[src/rtl/adder_driver.sv]
// -----------------------------------------------------------------------------
// adder_driver
//
// Request-side driver for the sequential adder's start/ready operand interface.
// It produces operand pairs, either from two free-running Galois LFSRs or from
// external inputs. Each pair is issued with a one-cycle start pulse. The driver
// then waits for the adder's ready pulse and compares res/overflow against a
// golden (WIDTH+1)-bit sum. Passes and errors are counted, and sim_over_o is
// raised once NUM_TXN transactions have retired.
//
// Ports
//   clk_i          clock, all state on rising edge
//   rst_ni         asynchronous active-low reset
//   go_i           level; sampled high in idle starts a run
//   ext_en_i       1: operands from ext_a_i/ext_b_i, 0: from the LFSRs
//   ext_a_i        external operand A
//   ext_b_i        external operand B
//   a_o, b_o       operands to the adder, held from start until retire
//   start_o        one-cycle request pulse
//   ready_i        one-cycle completion pulse from the adder
//   res_i          adder sum, valid with ready_i
//   overflow_i     adder carry-out, valid with ready_i
//   busy_o         high while issuing or waiting
//   sim_over_o     run complete, held until reset
//   pass_cnt_o     transactions that matched (saturating)
//   err_cnt_o      mismatches plus timeouts (saturating)
//   timeout_err_o  sticky, some transaction timed out
//   spurious_err_o sticky, ready seen outside the wait state
// -----------------------------------------------------------------------------
module adder_driver #(
   parameter int          WIDTH   = 32,
   parameter int          NUM_TXN = 16,
   parameter logic [31:0] SEED    = 32'h0000_0001,
   parameter int          TIMEOUT = 64
) (
   input  logic             clk_i,
   input  logic             rst_ni,
   input  logic             go_i,
   input  logic             ext_en_i,
   input  logic [WIDTH-1:0] ext_a_i,
   input  logic [WIDTH-1:0] ext_b_i,
   output logic [WIDTH-1:0] a_o,
   output logic [WIDTH-1:0] b_o,
   output logic             start_o,
   input  logic             ready_i,
   input  logic [WIDTH-1:0] res_i,
   input  logic             overflow_i,
   output logic             busy_o,
   output logic             sim_over_o,
   output logic [15:0]      pass_cnt_o,
   output logic [15:0]      err_cnt_o,
   output logic             timeout_err_o,
   output logic             spurious_err_o
);

   // Galois tap mask for x^32 + x^22 + x^2 + x + 1 when shifting right.
   localparam logic [31:0] LFSR_TAPS = 32'h8020_0003;
   localparam logic [31:0] SEED_A    = SEED;
   localparam logic [31:0] SEED_B    = ~SEED;

   // The counter widths are sized so that the compare constants fit.
   localparam int TXN_W  = (NUM_TXN > 1) ? $clog2(NUM_TXN + 1) : 1;
   localparam int WCNT_W = (TIMEOUT > 1) ? $clog2(TIMEOUT + 1) : 1;

   typedef enum logic [1:0] {
      StIdle  = 2'd0,
      StIssue = 2'd1,
      StWait  = 2'd2,
      StDone  = 2'd3
   } state_t;

   state_t            state_q, state_d;
   logic [WIDTH-1:0]  a_q, a_d;
   logic [WIDTH-1:0]  b_q, b_d;
   logic [31:0]       lfsr_a_q, lfsr_a_d;
   logic [31:0]       lfsr_b_q, lfsr_b_d;
   logic [15:0]       pass_q, pass_d;
   logic [15:0]       err_q, err_d;
   logic [TXN_W-1:0]  txn_q, txn_d;
   logic [WCNT_W-1:0] wait_q, wait_d;
   logic              timeout_q, timeout_d;
   logic              spurious_q, spurious_d;

   logic [WIDTH:0]    expected;
   logic              match;
   logic              timedOut;
   logic              retire;
   logic [TXN_W-1:0]  txnNext;
   logic              lastTxn;

   // One right shift of a Galois LFSR: the bit shifted out folds the taps back in.
   function automatic logic [31:0] lfsrStep(input logic [31:0] v);
      return (v >> 1) ^ (v[0] ? LFSR_TAPS : 32'h0000_0000);
   endfunction

   // Counter increment that sticks at all-ones instead of wrapping.
   function automatic logic [15:0] satInc(input logic [15:0] v);
      return (v == 16'hFFFF) ? v : v + 16'd1;
   endfunction

   // The golden sum is computed from the held operands. A transaction retires
   // on ready or on the last allowed wait cycle. Ready takes priority over
   // timeout when both occur in the same cycle.
   always_comb begin
      expected = {1'b0, a_q} + {1'b0, b_q};
      match    = (res_i == expected[WIDTH-1:0]) && (overflow_i == expected[WIDTH]);
      timedOut = !ready_i && (wait_q == WCNT_W'(TIMEOUT - 1));
      retire   = (state_q == StWait) && (ready_i || timedOut);
      txnNext  = txn_q + TXN_W'(1);
      lastTxn  = (txnNext == TXN_W'(NUM_TXN));
   end

   // State register, operand and counter registers. A reset mid-run aborts
   // immediately and leaves nothing of the previous run behind.
   always_ff @(posedge clk_i or negedge rst_ni) begin
      if (!rst_ni) begin
         state_q    <= StIdle;
         a_q        <= '0;
         b_q        <= '0;
         lfsr_a_q   <= SEED_A;
         lfsr_b_q   <= SEED_B;
         pass_q     <= '0;
         err_q      <= '0;
         txn_q      <= '0;
         wait_q     <= '0;
         timeout_q  <= 1'b0;
         spurious_q <= 1'b0;
      end else begin
         state_q    <= state_d;
         a_q        <= a_d;
         b_q        <= b_d;
         lfsr_a_q   <= lfsr_a_d;
         lfsr_b_q   <= lfsr_b_d;
         pass_q     <= pass_d;
         err_q      <= err_d;
         txn_q      <= txn_d;
         wait_q     <= wait_d;
         timeout_q  <= timeout_d;
         spurious_q <= spurious_d;
      end
   end

   // Next-state logic. Once a run starts, go is ignored. Done is left only
   // through reset.
   always_comb begin
      state_d = state_q;
      case (state_q)
         StIdle: begin
            if (go_i) begin
               state_d = StIssue;
            end
         end
         StIssue: begin
            state_d = StWait;
         end
         StWait: begin
            if (retire) begin
               state_d = lastTxn ? StDone : StIssue;
            end
         end
         StDone: begin
            state_d = StDone;
         end
         default: begin
            state_d = StIdle;
         end
      endcase
   end

   // Datapath next values.
   // Operands load on the edge that enters issue, so they are already valid
   // while start is high. They then stay put until the transaction retires.
   // Both LFSRs step on every issue cycle, whatever the operand source, so the
   // LFSR sequence does not depend on ext_en.
   always_comb begin
      a_d        = a_q;
      b_d        = b_q;
      lfsr_a_d   = lfsr_a_q;
      lfsr_b_d   = lfsr_b_q;
      pass_d     = pass_q;
      err_d      = err_q;
      txn_d      = txn_q;
      wait_d     = wait_q;
      timeout_d  = timeout_q;
      spurious_d = spurious_q;

      if (state_d == StIssue) begin
         if (ext_en_i) begin
            a_d = ext_a_i;
            b_d = ext_b_i;
         end else begin
            a_d = WIDTH'(lfsr_a_q);
            b_d = WIDTH'(lfsr_b_q);
         end
      end

      if (state_q == StIssue) begin
         lfsr_a_d = lfsrStep(lfsr_a_q);
         lfsr_b_d = lfsrStep(lfsr_b_q);
         wait_d   = '0;
      end

      if (state_q == StWait) begin
         wait_d = wait_q + WCNT_W'(1);
         if (ready_i) begin
            if (match) begin
               pass_d = satInc(pass_q);
            end else begin
               err_d = satInc(err_q);
            end
         end else if (timedOut) begin
            err_d     = satInc(err_q);
            timeout_d = 1'b1;
         end
         if (retire) begin
            txn_d = txnNext;
         end
      end

      // A ready pulse is only legal while a request is outstanding.
      if (ready_i && (state_q != StWait)) begin
         spurious_d = 1'b1;
      end
   end

   // Output decode. Handshake and status flags come straight from the state,
   // so they all clear asynchronously with reset.
   always_comb begin
      start_o        = (state_q == StIssue);
      busy_o         = (state_q == StIssue) || (state_q == StWait);
      sim_over_o     = (state_q == StDone);
      a_o            = a_q;
      b_o            = b_q;
      pass_cnt_o     = pass_q;
      err_cnt_o      = err_q;
      timeout_err_o  = timeout_q;
      spurious_err_o = spurious_q;
   end

endmodule
[config.mk]
export PLATFORM = asap7
export DESIGN_NAME = adder_driver
export DESIGN_NICKNAME = d
export VERILOG_FILES = /design/src/rtl/adder_driver.sv
export SDC_FILE = /design/constraint.sdc
export NUM_CORES = 1
export LEC_CHECK = 0
export ABC_AREA = 1
export BUFFER_PORTS_ARGS = -buffer_cell BUFx2_ASAP7_75t_R
export CORE_MARGIN = 1
export CORE_UTILIZATION = 40
export CORNER = BC
export DETAILED_ROUTE_END_ITERATION = 8
export PLACE_DENSITY = 0.57
export SLEW_MARGIN = 40
export SYNTH_ARGS = -nofsm -noshare
export SYNTH_HDL_FRONTEND = slang
export SYNTH_SLANG_ARGS = --single-unit
[constraint.sdc]
# times in ps, capacitances in fF
create_clock -name clk_i -period 890 [get_ports clk_i]
set_input_delay 178 -clock clk_i [delete_from_list [all_inputs] [get_ports clk_i]]
set_output_delay 178 -clock clk_i [all_outputs]
set_load 1 [all_outputs]
Word level (Yosys, flattened, before mapping)
Cells that the tools add are included.
{"block": "op_classes", "reduce_logical": 14, "n_bitwise": 4, "n_addsub": 5, "muxes": 14, "eq_ne": 12}
{"op": "$mux W32", "n": 4}
{"op": "$mux W16", "n": 4}
{"op": "$xor A31 B32 Y32", "n": 2}
{"op": "$add A32 B32 Y33", "n": 1}
{"op": "$add A16 B1 Y16 const B", "n": 2}
{"op": "$eq A16 B16 Y1 const B", "n": 2}
{"op": "$eq A32 B32 Y1", "n": 1}
{"op": "$mux W7", "n": 2}
{"op": "$pmux W2 S4", "n": 1}
{"op": "$add A7 B1 Y7 const B", "n": 1}
{"op": "$eq A7 B6 Y1 const B", "n": 1}
{"op": "$mux W2", "n": 3}
{"op": "$reduce_and A3 Y1", "n": 2}
{"op": "$add A5 B1 Y5 const B", "n": 1}
{"op": "$eq A5 B5 Y1 const B", "n": 1}
{"op": "$eq A2 B1 Y1 const B", "n": 2}
{"op": "$eq A2 B2 Y1 const B", "n": 2}
{"op": "$logic_and A1 B1 Y1", "n": 4}
{"op": "$ne A2 B2 Y1 const B", "n": 2}
{"op": "$reduce_and A4 Y1", "n": 1}
{"op": "$reduce_bool A2 Y1", "n": 2}
{"op": "$logic_not A2 Y1", "n": 1}
{"op": "$logic_or A1 B1 Y1", "n": 2}
{"op": "$not A1 Y1", "n": 2}
{"op": "3 further kinds", "n": 3}
{"block": "word_totals", "inputBits": 102, "regBits": 176, "out_inout_bits": 101}

Depth between registers and ports, before layout
Gate-level depths: netlist (run 1).
{"block": "depth", "ltp_word": 7, "mapped_depth": 20}

Worst setup path after synthesis (run 1)
OpenSTA, ideal clock, no wires.
{"block": "synth_path", "kind": "input port to flip-flop", "start": "input port res_i[2]", "end": "register err_q[5] (netlist: err_cnt_o[5])", "setup_time_ps": 15.0, "stages": 16, "path_slack_ps": 473.7, "arrival_time_ps": 401.3, "cell_sequence": "XOR2x2 NOR2x1 OAI21x1 NOR2x1 NAND3x1 AOI21x1 NAND2x1 NOR2x1 NAND3x2 NOR2x2 NAND3x2 NOR2x1 AOI21x1 BUFx12f NAND2x2 NAND2x2"}
{"block": "synth_via", "elab_chain_cells": 4}
{"element": "start, declared", "line_no": "46", "source": "input logic [WIDTH-1:0] res_i,"}
{"element": "$eq A32 B32 Y1", "line_no": "106", "source": "match = (res_i == expected[WIDTH-1:0]) && (overflow_i == expected[WIDTH]);"}
{"element": "$logic_and A1 B1 Y1", "line_no": "106"}
{"element": "$ne A2 B2 Y1 (no line)"}
{"element": "$reduce_and A3 Y1 (no line)"}
{"element": "end signal, assigned", "line_no": "135", "source": "err_q <= err_d;"}
{"element": "end, declared", "line_no": "78", "source": "logic [15:0] err_q, err_d;"}
Every way passes these cells.
A chain may end at the register's enable or synchronous reset.

Worst setup path in the final report (run 1)
{"block": "layout_path", "start": "register state_q[1]", "end": "output port busy_o"}
{"block": "layout_via", "elab_chain_cells": 2, "word_cells_on_any_way": 3, "cone_classes": "eq/ne (2); reduce/logical (1)"}
{"element": "start, declared", "line_no": "72", "source": "state_t state_q, state_d;"}
{"element": "start signal, assigned", "line_no": "117", "source": "state_q <= StIdle;"}
{"element": "start signal, assigned", "line_no": "129", "source": "state_q <= state_d;"}
{"element": "$eq A2 B1 Y1 or $eq A2 B2 Y1 (tied branches)", "line_no": "230", "source": "busy_o = (state_q == StIssue) || (state_q == StWait);"}
{"element": "$logic_or A1 B1 Y1 (*)", "line_no": "230"}
{"element": "end, declared", "line_no": "48", "source": "output logic busy_o,"}
Mark *: on every way between the ends. The rest lies on a longest branch, timed or not.

==> out/qor.csv, run 1 <==
metric,value,unit
cts-root-buf,BUFx8_ASAP7_75t_R,
die_outline_area,609,sq um
viasPerCell,6.74,
max_cap_violations,0,
htreeDepth,4,
cts_repair_resize_count,0,
maxSlewViolCount,0,
synth_comb_area_leader,simple AND/OR/NAND/NOR gates,
post_layout_nonfiller_instances,2106,
place_hpwl,3770,microns
replace_congestion,0.564,
synth-seq-area-share,32.4,%
cts_hold_repair.buffers,0,
io_buffers,202,
worst_setup_path_end_kind,output port,
power_per_cell_area,7380,nW/um^2
clk_pin_slew_worst_paths,12,ps
avgSynthCellArea,0.131,sq um
final_hold_viol_count,0,
number_of_buffers_added_by_the_clock_tree_synthesis_step,17,
place_area,230,sq um
criticalPathCategory,register to output port,
hold_path.class,register to register,
final_design_area_no_fill,239,sq um
fillers,2784,
layout-drive-gt1-share,28.8,%
horizontal_die_dimension,24.7,microns
diodes,0,
clock-sinks,176,
design.core.area,507,sq um
grt_first_pass_wirelength,7130,microns
via_count_of_the_first_global_routing_pass,13100,
drtAntennaViolNets,0,
ff_latch_area,66.7,sq um
layout-area-overhead-vs-synth,16.2,%
design.portCount,203,
irDropWorstVdd,0.00354,V
clock_latency,70,ps
drt-pass1-iter-count,3,
synth.distinct_cells,39,
gate_count_after_technology_mapping,1572,
grt_max_degree,93,
post_cts_repair_setup_buffers,0,
synth_simple_gate_area_share,27.0,%
final_net_count,2030,
critPathArrivalTime,318,ps
synthAdderAreaFrac,0.737,%
most_frequently_used_flop_master_after_synthesis,DFFASRHQNx1_ASAP7_75t_R,
postSynthRegisterBits,176,
detail_route.drc_violations,0,
worstMarginPinSlew,191,ps
share_of_the_synthesized_area_in_compound_gates_ao_oa_aoi_oai,21.9,%
grt_setup_unrepaired,false,
wl_per_cell,2.19,microns
yosys.area_share.xor_xnor,11.3,%
synth_area,206,sq um
cp_data_required_time,712,ps
gr-total-overflow,0,
cts_tree,built,
fp.dieH,24.7,microns
count_of_endpoints_failing_setup_in_the_final_report,0,
finClkSkew,15.1,ps
critPathLaunchType,register,
rows,83,
dr_total_vias,14200,
fin_setup_tns,0,ps
fmax,2020,MHz
crit_path_max_fanout,57,
p_leak,131,nW
totalWireLength,4620,microns
dpl.cell_count,2068,
count_of_warnings_emitted_by_yosys,1,
multi_input_gate_area,125,sq um
initial_core_util,40.5,%
proportion_of_synthesized_flip_flops_having_asynchronous_set_or_reset,100,%
dr.first_iter.drc_count,364,
finalCoreUtilization,47.1,%
run_status,"finished, final reports clean",
relative_slew_margins,40.4,%
finalWorstPathRequiredPeriod,496,ps
global_routing_usage_summed_across_all_routing_layers,9.36,%
cts_max_path_buffers,2,
period_share,55.7,%
-- cell usage in the layout, fill, tap and decap left out, types with 68 or more instances in the layout --
master and n:
NOR2x1_ASAP7_75t_R 216, NAND2x1_ASAP7_75t_R 206, BUFx2_ASAP7_75t_R 201, INVx1_ASAP7_75t_R 195, DFFASRHQNx1_ASAP7_75t_R 176, TIEHIx1_ASAP7_75t_R 176, OAI21x1_ASAP7_75t_R 141, AO21x1_ASAP7_75t_R 139
XOR2x2_ASAP7_75t_R 95, OA21x2_ASAP7_75t_R 68
-- cells by family (layout without fill, tap and decap cells) --
group | after synthesis | count (layout)
AND/OR/NAND/NOR | 554 | 554
AO/OA/AOI/OAI | 425 | 425
buffers and inverters | 261 | 454
flip-flops | 176 | 176
XOR/XNOR | 144 | 144
adder cells (fa/ha/maj) | 11 | 11
other | 1 | 176
-- power breakdown --
group | internal (W) | switching, W | leakage, nW
clock network | 0.000202 | 0.000140 | 6.86
logic | 0.000443 | 0.000615 | 106
registers | 0.000282 | 0.0000801 | 18.4
total | 0.000926 | 0.000835 | 131
-- area by class of cell --
class	count	area share [%]
well taps	166	2.03
multi-input cells	1134	52.4
tie cells	176	3.22
clock inverters	11	0.751
inverters	203	3.81
flip-flops and latches	176	27.9
clock buffers	21	2.50
repair buffers	219	7.37
-- through the flow --
stage	hold WS, ps	setup slack (ps)	total power [W]
5_1_grt	36.9	374	0.00183
4_1_cts	34.1	384	0.00176
3_5_place_dp	38.1	393	0.00142
2_1_floorplan	35.8	474	0.00127
3_3_place_gp	37.5	401	0.00140
6_report	35.4	394	0.00176
-- layer usage --
| layer | track usage [%] | up-vias | routed length (microns) |
|---|---|---|---|
| M2 | 22.3 | 7918 | 1910 |
| M3 | 18.7 | 626 | 2270 |
| M1 | - | 5501 | - |
| M5 | 2.42 | 0 | 135 |
| M4 | 2.29 | 142 | 300 |
| M6 | 0 | 0 | 0 |
| M7 | 0 | - | 0 |
-- flip-flops by register name (all words and copies together) (netlist names) --
signal / flops
a_o: 32
b_o: 32
lfsr_a_q: 32
lfsr_b_q: 32
err_cnt_o: 16
pass_cnt_o: 16
wait_q: 7
txn_q: 5
state_q: 2
spurious_err_o: 1
timeout_err_o: 1
-- cell usage after synthesis, types with 8 or more instances --
cell type / n / area share [%]
OAI21x1_ASAP7_75t_R: 141 / 8.0
NAND2x1_ASAP7_75t_R: 207 / 8.8
AND2x2_ASAP7_75t_R: 24 / 1.0
NOR2x2_ASAP7_75t_R: 8 / 0.57
NAND2x2_ASAP7_75t_R: 39 / 2.8
MAJx2_ASAP7_75t_R: 10 / 0.64
BUFx2_ASAP7_75t_R: 49 / 1.7
OA21x2_ASAP7_75t_R: 68 / 3.4
INVx1_ASAP7_75t_R: 196 / 4.2
DFFASRHQNx1_ASAP7_75t_R: 176 / 32
AO21x1_ASAP7_75t_R: 139 / 5.9
XOR2x2_ASAP7_75t_R: 95 / 7.4
NAND3x1_ASAP7_75t_R: 34 / 2.7
NOR2x1_ASAP7_75t_R: 216 / 9.2
AOI21x1_ASAP7_75t_R: 66 / 3.7
XNOR2x2_ASAP7_75t_R: 46 / 3.6
-- critical path, cell delays in order (launching register included) --
cell,delay [ps]
DFFASRHQNx1_ASAP7_75t_R,39
BUFx3_ASAP7_75t_R,47
INVx1_ASAP7_75t_R,31
NOR2x1_ASAP7_75t_R,70
NOR2x1_ASAP7_75t_R,33
INVx1_ASAP7_75t_R,12
BUFx2_ASAP7_75t_R,15
-- worst paths after layout --
check,cells after the start,from,slack (ps),endpoint
min in group asynchronous,1,rst_ni,112,b_o[28]
max in group asynchronous,3,rst_ni,624,lfsr_b_q[1]
min reg2reg,1,lfsr_a_q[6],35,lfsr_a_q[5]
max,6,state_q[1],394,busy_o
max reg2reg,13,state_q[0],414,b_o[27]
min,1,lfsr_a_q[6],35,lfsr_a_q[5]
(Power assumes the default switching activity.)
==> run 2, diff against run 1 <==
ABC_AREA = 0   (was 1)
PLACE_DENSITY = 0.58   (was 0.57)
clock period = 480 ps   (was 890 ps; I/O delays follow)
==> run 2 against run 1 <==
Utilization about the same. Clock skew fell by 9.4 ps. Clock power increased by 41%. Clock-buffer cell count is 1 higher. Sequential cell count unchanged. Non-clock buffer count unchanged. Critical path depth grew 7. Wire length decreased by 5.7%. Cell count down 18%. Synthesized cell count down 21%. Largest power group unchanged.
==> out/qor.csv, run 2 <==
metric,value,unit
most_frequently_used_flop_master_after_synthesis,DFFASRHQNx1_ASAP7_75t_R,
hold_path.class,input pin to async pin,
dpl.cell_count,1701,
route.m4.wl,389,microns
synth.distinct_cells,46,
synth.most_common_cell,DFFASRHQNx1_ASAP7_75t_R,
p_leak,122,nW
critPathLaunchType,register,
mostFrequentLayoutCells,"201 x BUFx2_ASAP7_75t_R, 176 x DFFASRHQNx1_ASAP7_75t_R, 176 x TIEHIx1_ASAP7_75t_R",
clock_latency,65,ps
fp.dieH,23.1,microns
cp_data_required_time,529,ps
post_cts_repair_setup_buffers,0,
worstMarginPinSlew,151,ps
clk_pin_slew_worst_paths,13,ps
power_per_cell_area,20100,nW/um^2
cts-root-buf,BUFx4_ASAP7_75t_R,
global_routing_usage_summed_across_all_routing_layers,9.89,%
ff2ff_path_depth,13,
cts_max_path_buffers,2,
layout-area-overhead-vs-synth,15.6,%
replace_congestion,0.585,
criticalPathCategory,register to register,
final_net_count,1673,
finalWorstPathRequiredPeriod,420,ps
maxSlewViolCount,0,
fin_setup_tns,0,ps
dr_total_vias,12900,
post_layout_nonfiller_instances,1737,
die_outline_area,535,sq um
worst_path_largest_cell_delay,56,ps
layout-drive-gt1-share,36.7,%
max_cap_violations,0,
cts_repair_resize_count,0,
netlist.area_leader.share,37.4,%
irDropWorstVdd,0.00522,V
post_synth_most_frequent_cells,"176 x DFFASRHQNx1_ASAP7_75t_R, 128 x AOI21x1_ASAP7_75t_R, 128 x INVx1_ASAP7_75t_R, 113 x NAND2x1_ASAP7_75t_R, 80 x AND3x1_ASAP7_75t_R",
synth_simple_gate_area_share,18.6,%
final_hold_viol_count,0,
power.switching_fraction,41.7,%
slowest_stage,DFFASRHQNx1_ASAP7_75t_R,
sum_of_routed_wire_segments_on_m2,1750,microns
p_int,0.00242,W
diodes,0,
netlist_top_cells_area,"DFFASRHQNx1_ASAP7_75t_R 37%, AOI21x1_ASAP7_75t_R 8.4%, XOR2x2_ASAP7_75t_R 6.0%",
period_share,87.5,%
horizontal_die_dimension,23.1,microns
yosys.area_share.xor_xnor,13.1,%
crit-reg2reg-capture,pass_cnt_o[9],
regToRegSetupSlack,60,ps
cts_hold_repair.buffers,0,
place_hpwl,3460,microns
relative_slew_margins,52.9,%
design.portCount,203,
critPathMostFrequentCell,AND5x1_ASAP7_75t_R,
synth-seq-area-share,37.4,%
viasPerCell,7.43,
postSynthRegisterBits,176,
clock-sinks,176,
number_of_buffers_added_by_the_clock_tree_synthesis_step,17,
gr-total-overflow,0,
drt-pass1-iter-count,4,
combinationalPowerShare,58.6,%
dr.first_iter.drc_count,288,
routed-wl-m3,2080,microns
wl_per_cell,2.51,microns
gate_count_after_technology_mapping,1238,
grt_setup_unrepaired,false,
crit_path_max_fanout,13,
avgSynthCellArea,0.144,sq um
count_of_warnings_emitted_by_yosys,1,
htreeDepth,4,
io_buffers,202,
totalWireLength,4360,microns
cts_tree,built,
drtAntennaViolNets,0,
initial_core_util,40.8,%
clockPowerShare,11.6,%
proportion_of_synthesized_flip_flops_having_asynchronous_set_or_reset,100,%
fmax,2380,MHz
share_of_the_synthesized_area_in_compound_gates_ao_oa_aoi_oai,22.3,%
synth_area,179,sq um
synthAdderAreaFrac,1.58,%
count_of_endpoints_failing_setup_in_the_final_report,0,
detail_route.drc_violations,0,
post-synth-top-area-cell,DFFASRHQNx1_ASAP7_75t_R,
finClkSkew,5.65,ps
design.core.area,438,sq um
via_count_of_the_first_global_routing_pass,11600,
crit_path_cell_trace,NOR2x1 -> FAx1 -> MAJx2 -> OA211x2 -> OR2x2 -> OA31x2 -> XOR2x2 -> AND5x1 -> AND4x1 -> AND5x1 -> AND4x2 -> AND5x1 -> XNOR2x1,
netsw,0.00173,W
grt_max_degree,86,
ff_latch_area,66.7,sq um
r2r-start,a_o[0],
power.sequential.fraction,29.8,%
rows,77,
critPathArrivalTime,469,ps
fillers,2413,
layout.cells.most_common,BUFx2_ASAP7_75t_R,
grt_first_pass_wirelength,6600,microns
run_status,"finished, final reports clean",
synth_comb_area_leader,compound AO/OA/AOI/OAI gates,
multi_input_gate_area,99.3,sq um
worst_setup_path_end_kind,register,
run 2: cell count changes in the layout (fill, tap and decap cells not counted), sizes merged, moves of 25 or more:
cell,change
AND3,+76
NAND3,-32
AOI21,+62
OR2,+25
NAND2,-132
NOR2,-204
AO21,-104
INV,-73
OAI21,-119
OA211,+73
XOR2,-30
XNOR2,+30
OA21,-51
run 2: cells by family (layout without fill, tap and decap cells):
logic type	after synthesis	after routing
adders and majority gates	21	21
other	1	176
xor gates and xnor gates	144	144
and+or+nand+nor	361	361
DFF	176	176
AOI/OAI and AO/OA	326	326
buffers and inverters	209	379
run 2: per-stage QoR:
stage / instance area, sq um / total power, W / hold WS (ps) / setup slack (ps) / util, %
2_1_floorplan: 186 / 0.00336 / 35.9 / 91.6 / -
3_3_place_gp: 200 / 0.00367 / 37.3 / 64.0 / 45.7
3_5_place_dp: 200 / 0.00369 / 37.4 / 64.2 / 45.7
4_1_cts: 205 / 0.00417 / 37.8 / 62.5 / 46.8
5_1_grt: 206 / 0.00430 / 27.5 / 50.9 / 47.1
6_report: 206 / 0.00415 / 31.9 / 60.1 / 47.1
run 2: routing by layer:
metal / part of all wire [%] / track usage (%) / vias up
M1: - / - / 4677
M2: 40 / 24.1 / 7365
M3: 48 / 19.1 / 721
M4: 8.9 / 2.91 / 143
M5: 3.0 / 2.47 / 0
M6: 0 / 0 / 0
M7: 0 / 0 / -
run 2: final cells by class:
cell class,instances,share of cell area (%)
clock buffer,22,2.06
clock inverter,10,0.431
inverter,128,2.71
multi-input combinational,852,48.1
sequential,176,32.3
tap,154,2.18
tie,176,3.73
timing repair buffer,219,8.44
run 2: critical path: cells and delay by family, from the launching register on:
kind | cells | cell delay, ps
xor+xnor | 2 | 41
fa+ha+maj | 2 | 51
flops | 1 | 56
simple gates | 7 | 204
compound gates | 2 | 48
run 2: worst max-delay path by stage:
stage | from | endpoint | slack, ps
floorplan | b_o[1] | pass_cnt_o[7] | 92
global route | a_o[0] | pass_cnt_o[9] | 51
finish | a_o[0] | pass_cnt_o[9] | 60
detailed placement | res_i[0] | err_cnt_o[3] | 64
CTS | a_o[0] | pass_cnt_o[9] | 63
global placement | res_i[0] | err_cnt_o[3] | 64
run 2: power by group through the flow:
stage | registers [W] | clock network [W] | logic [W]
after floorplan | 0.00109 | 0 | 0.00226
after global placement | 0.00125 | 0 | 0.00242
after detailed placement | 0.00125 | 0 | 0.00243
after CTS | 0.00124 | 0.000490 | 0.00244
after global routing | 0.00126 | 0.000507 | 0.00254
final | 0.00124 | 0.000482 | 0.00243
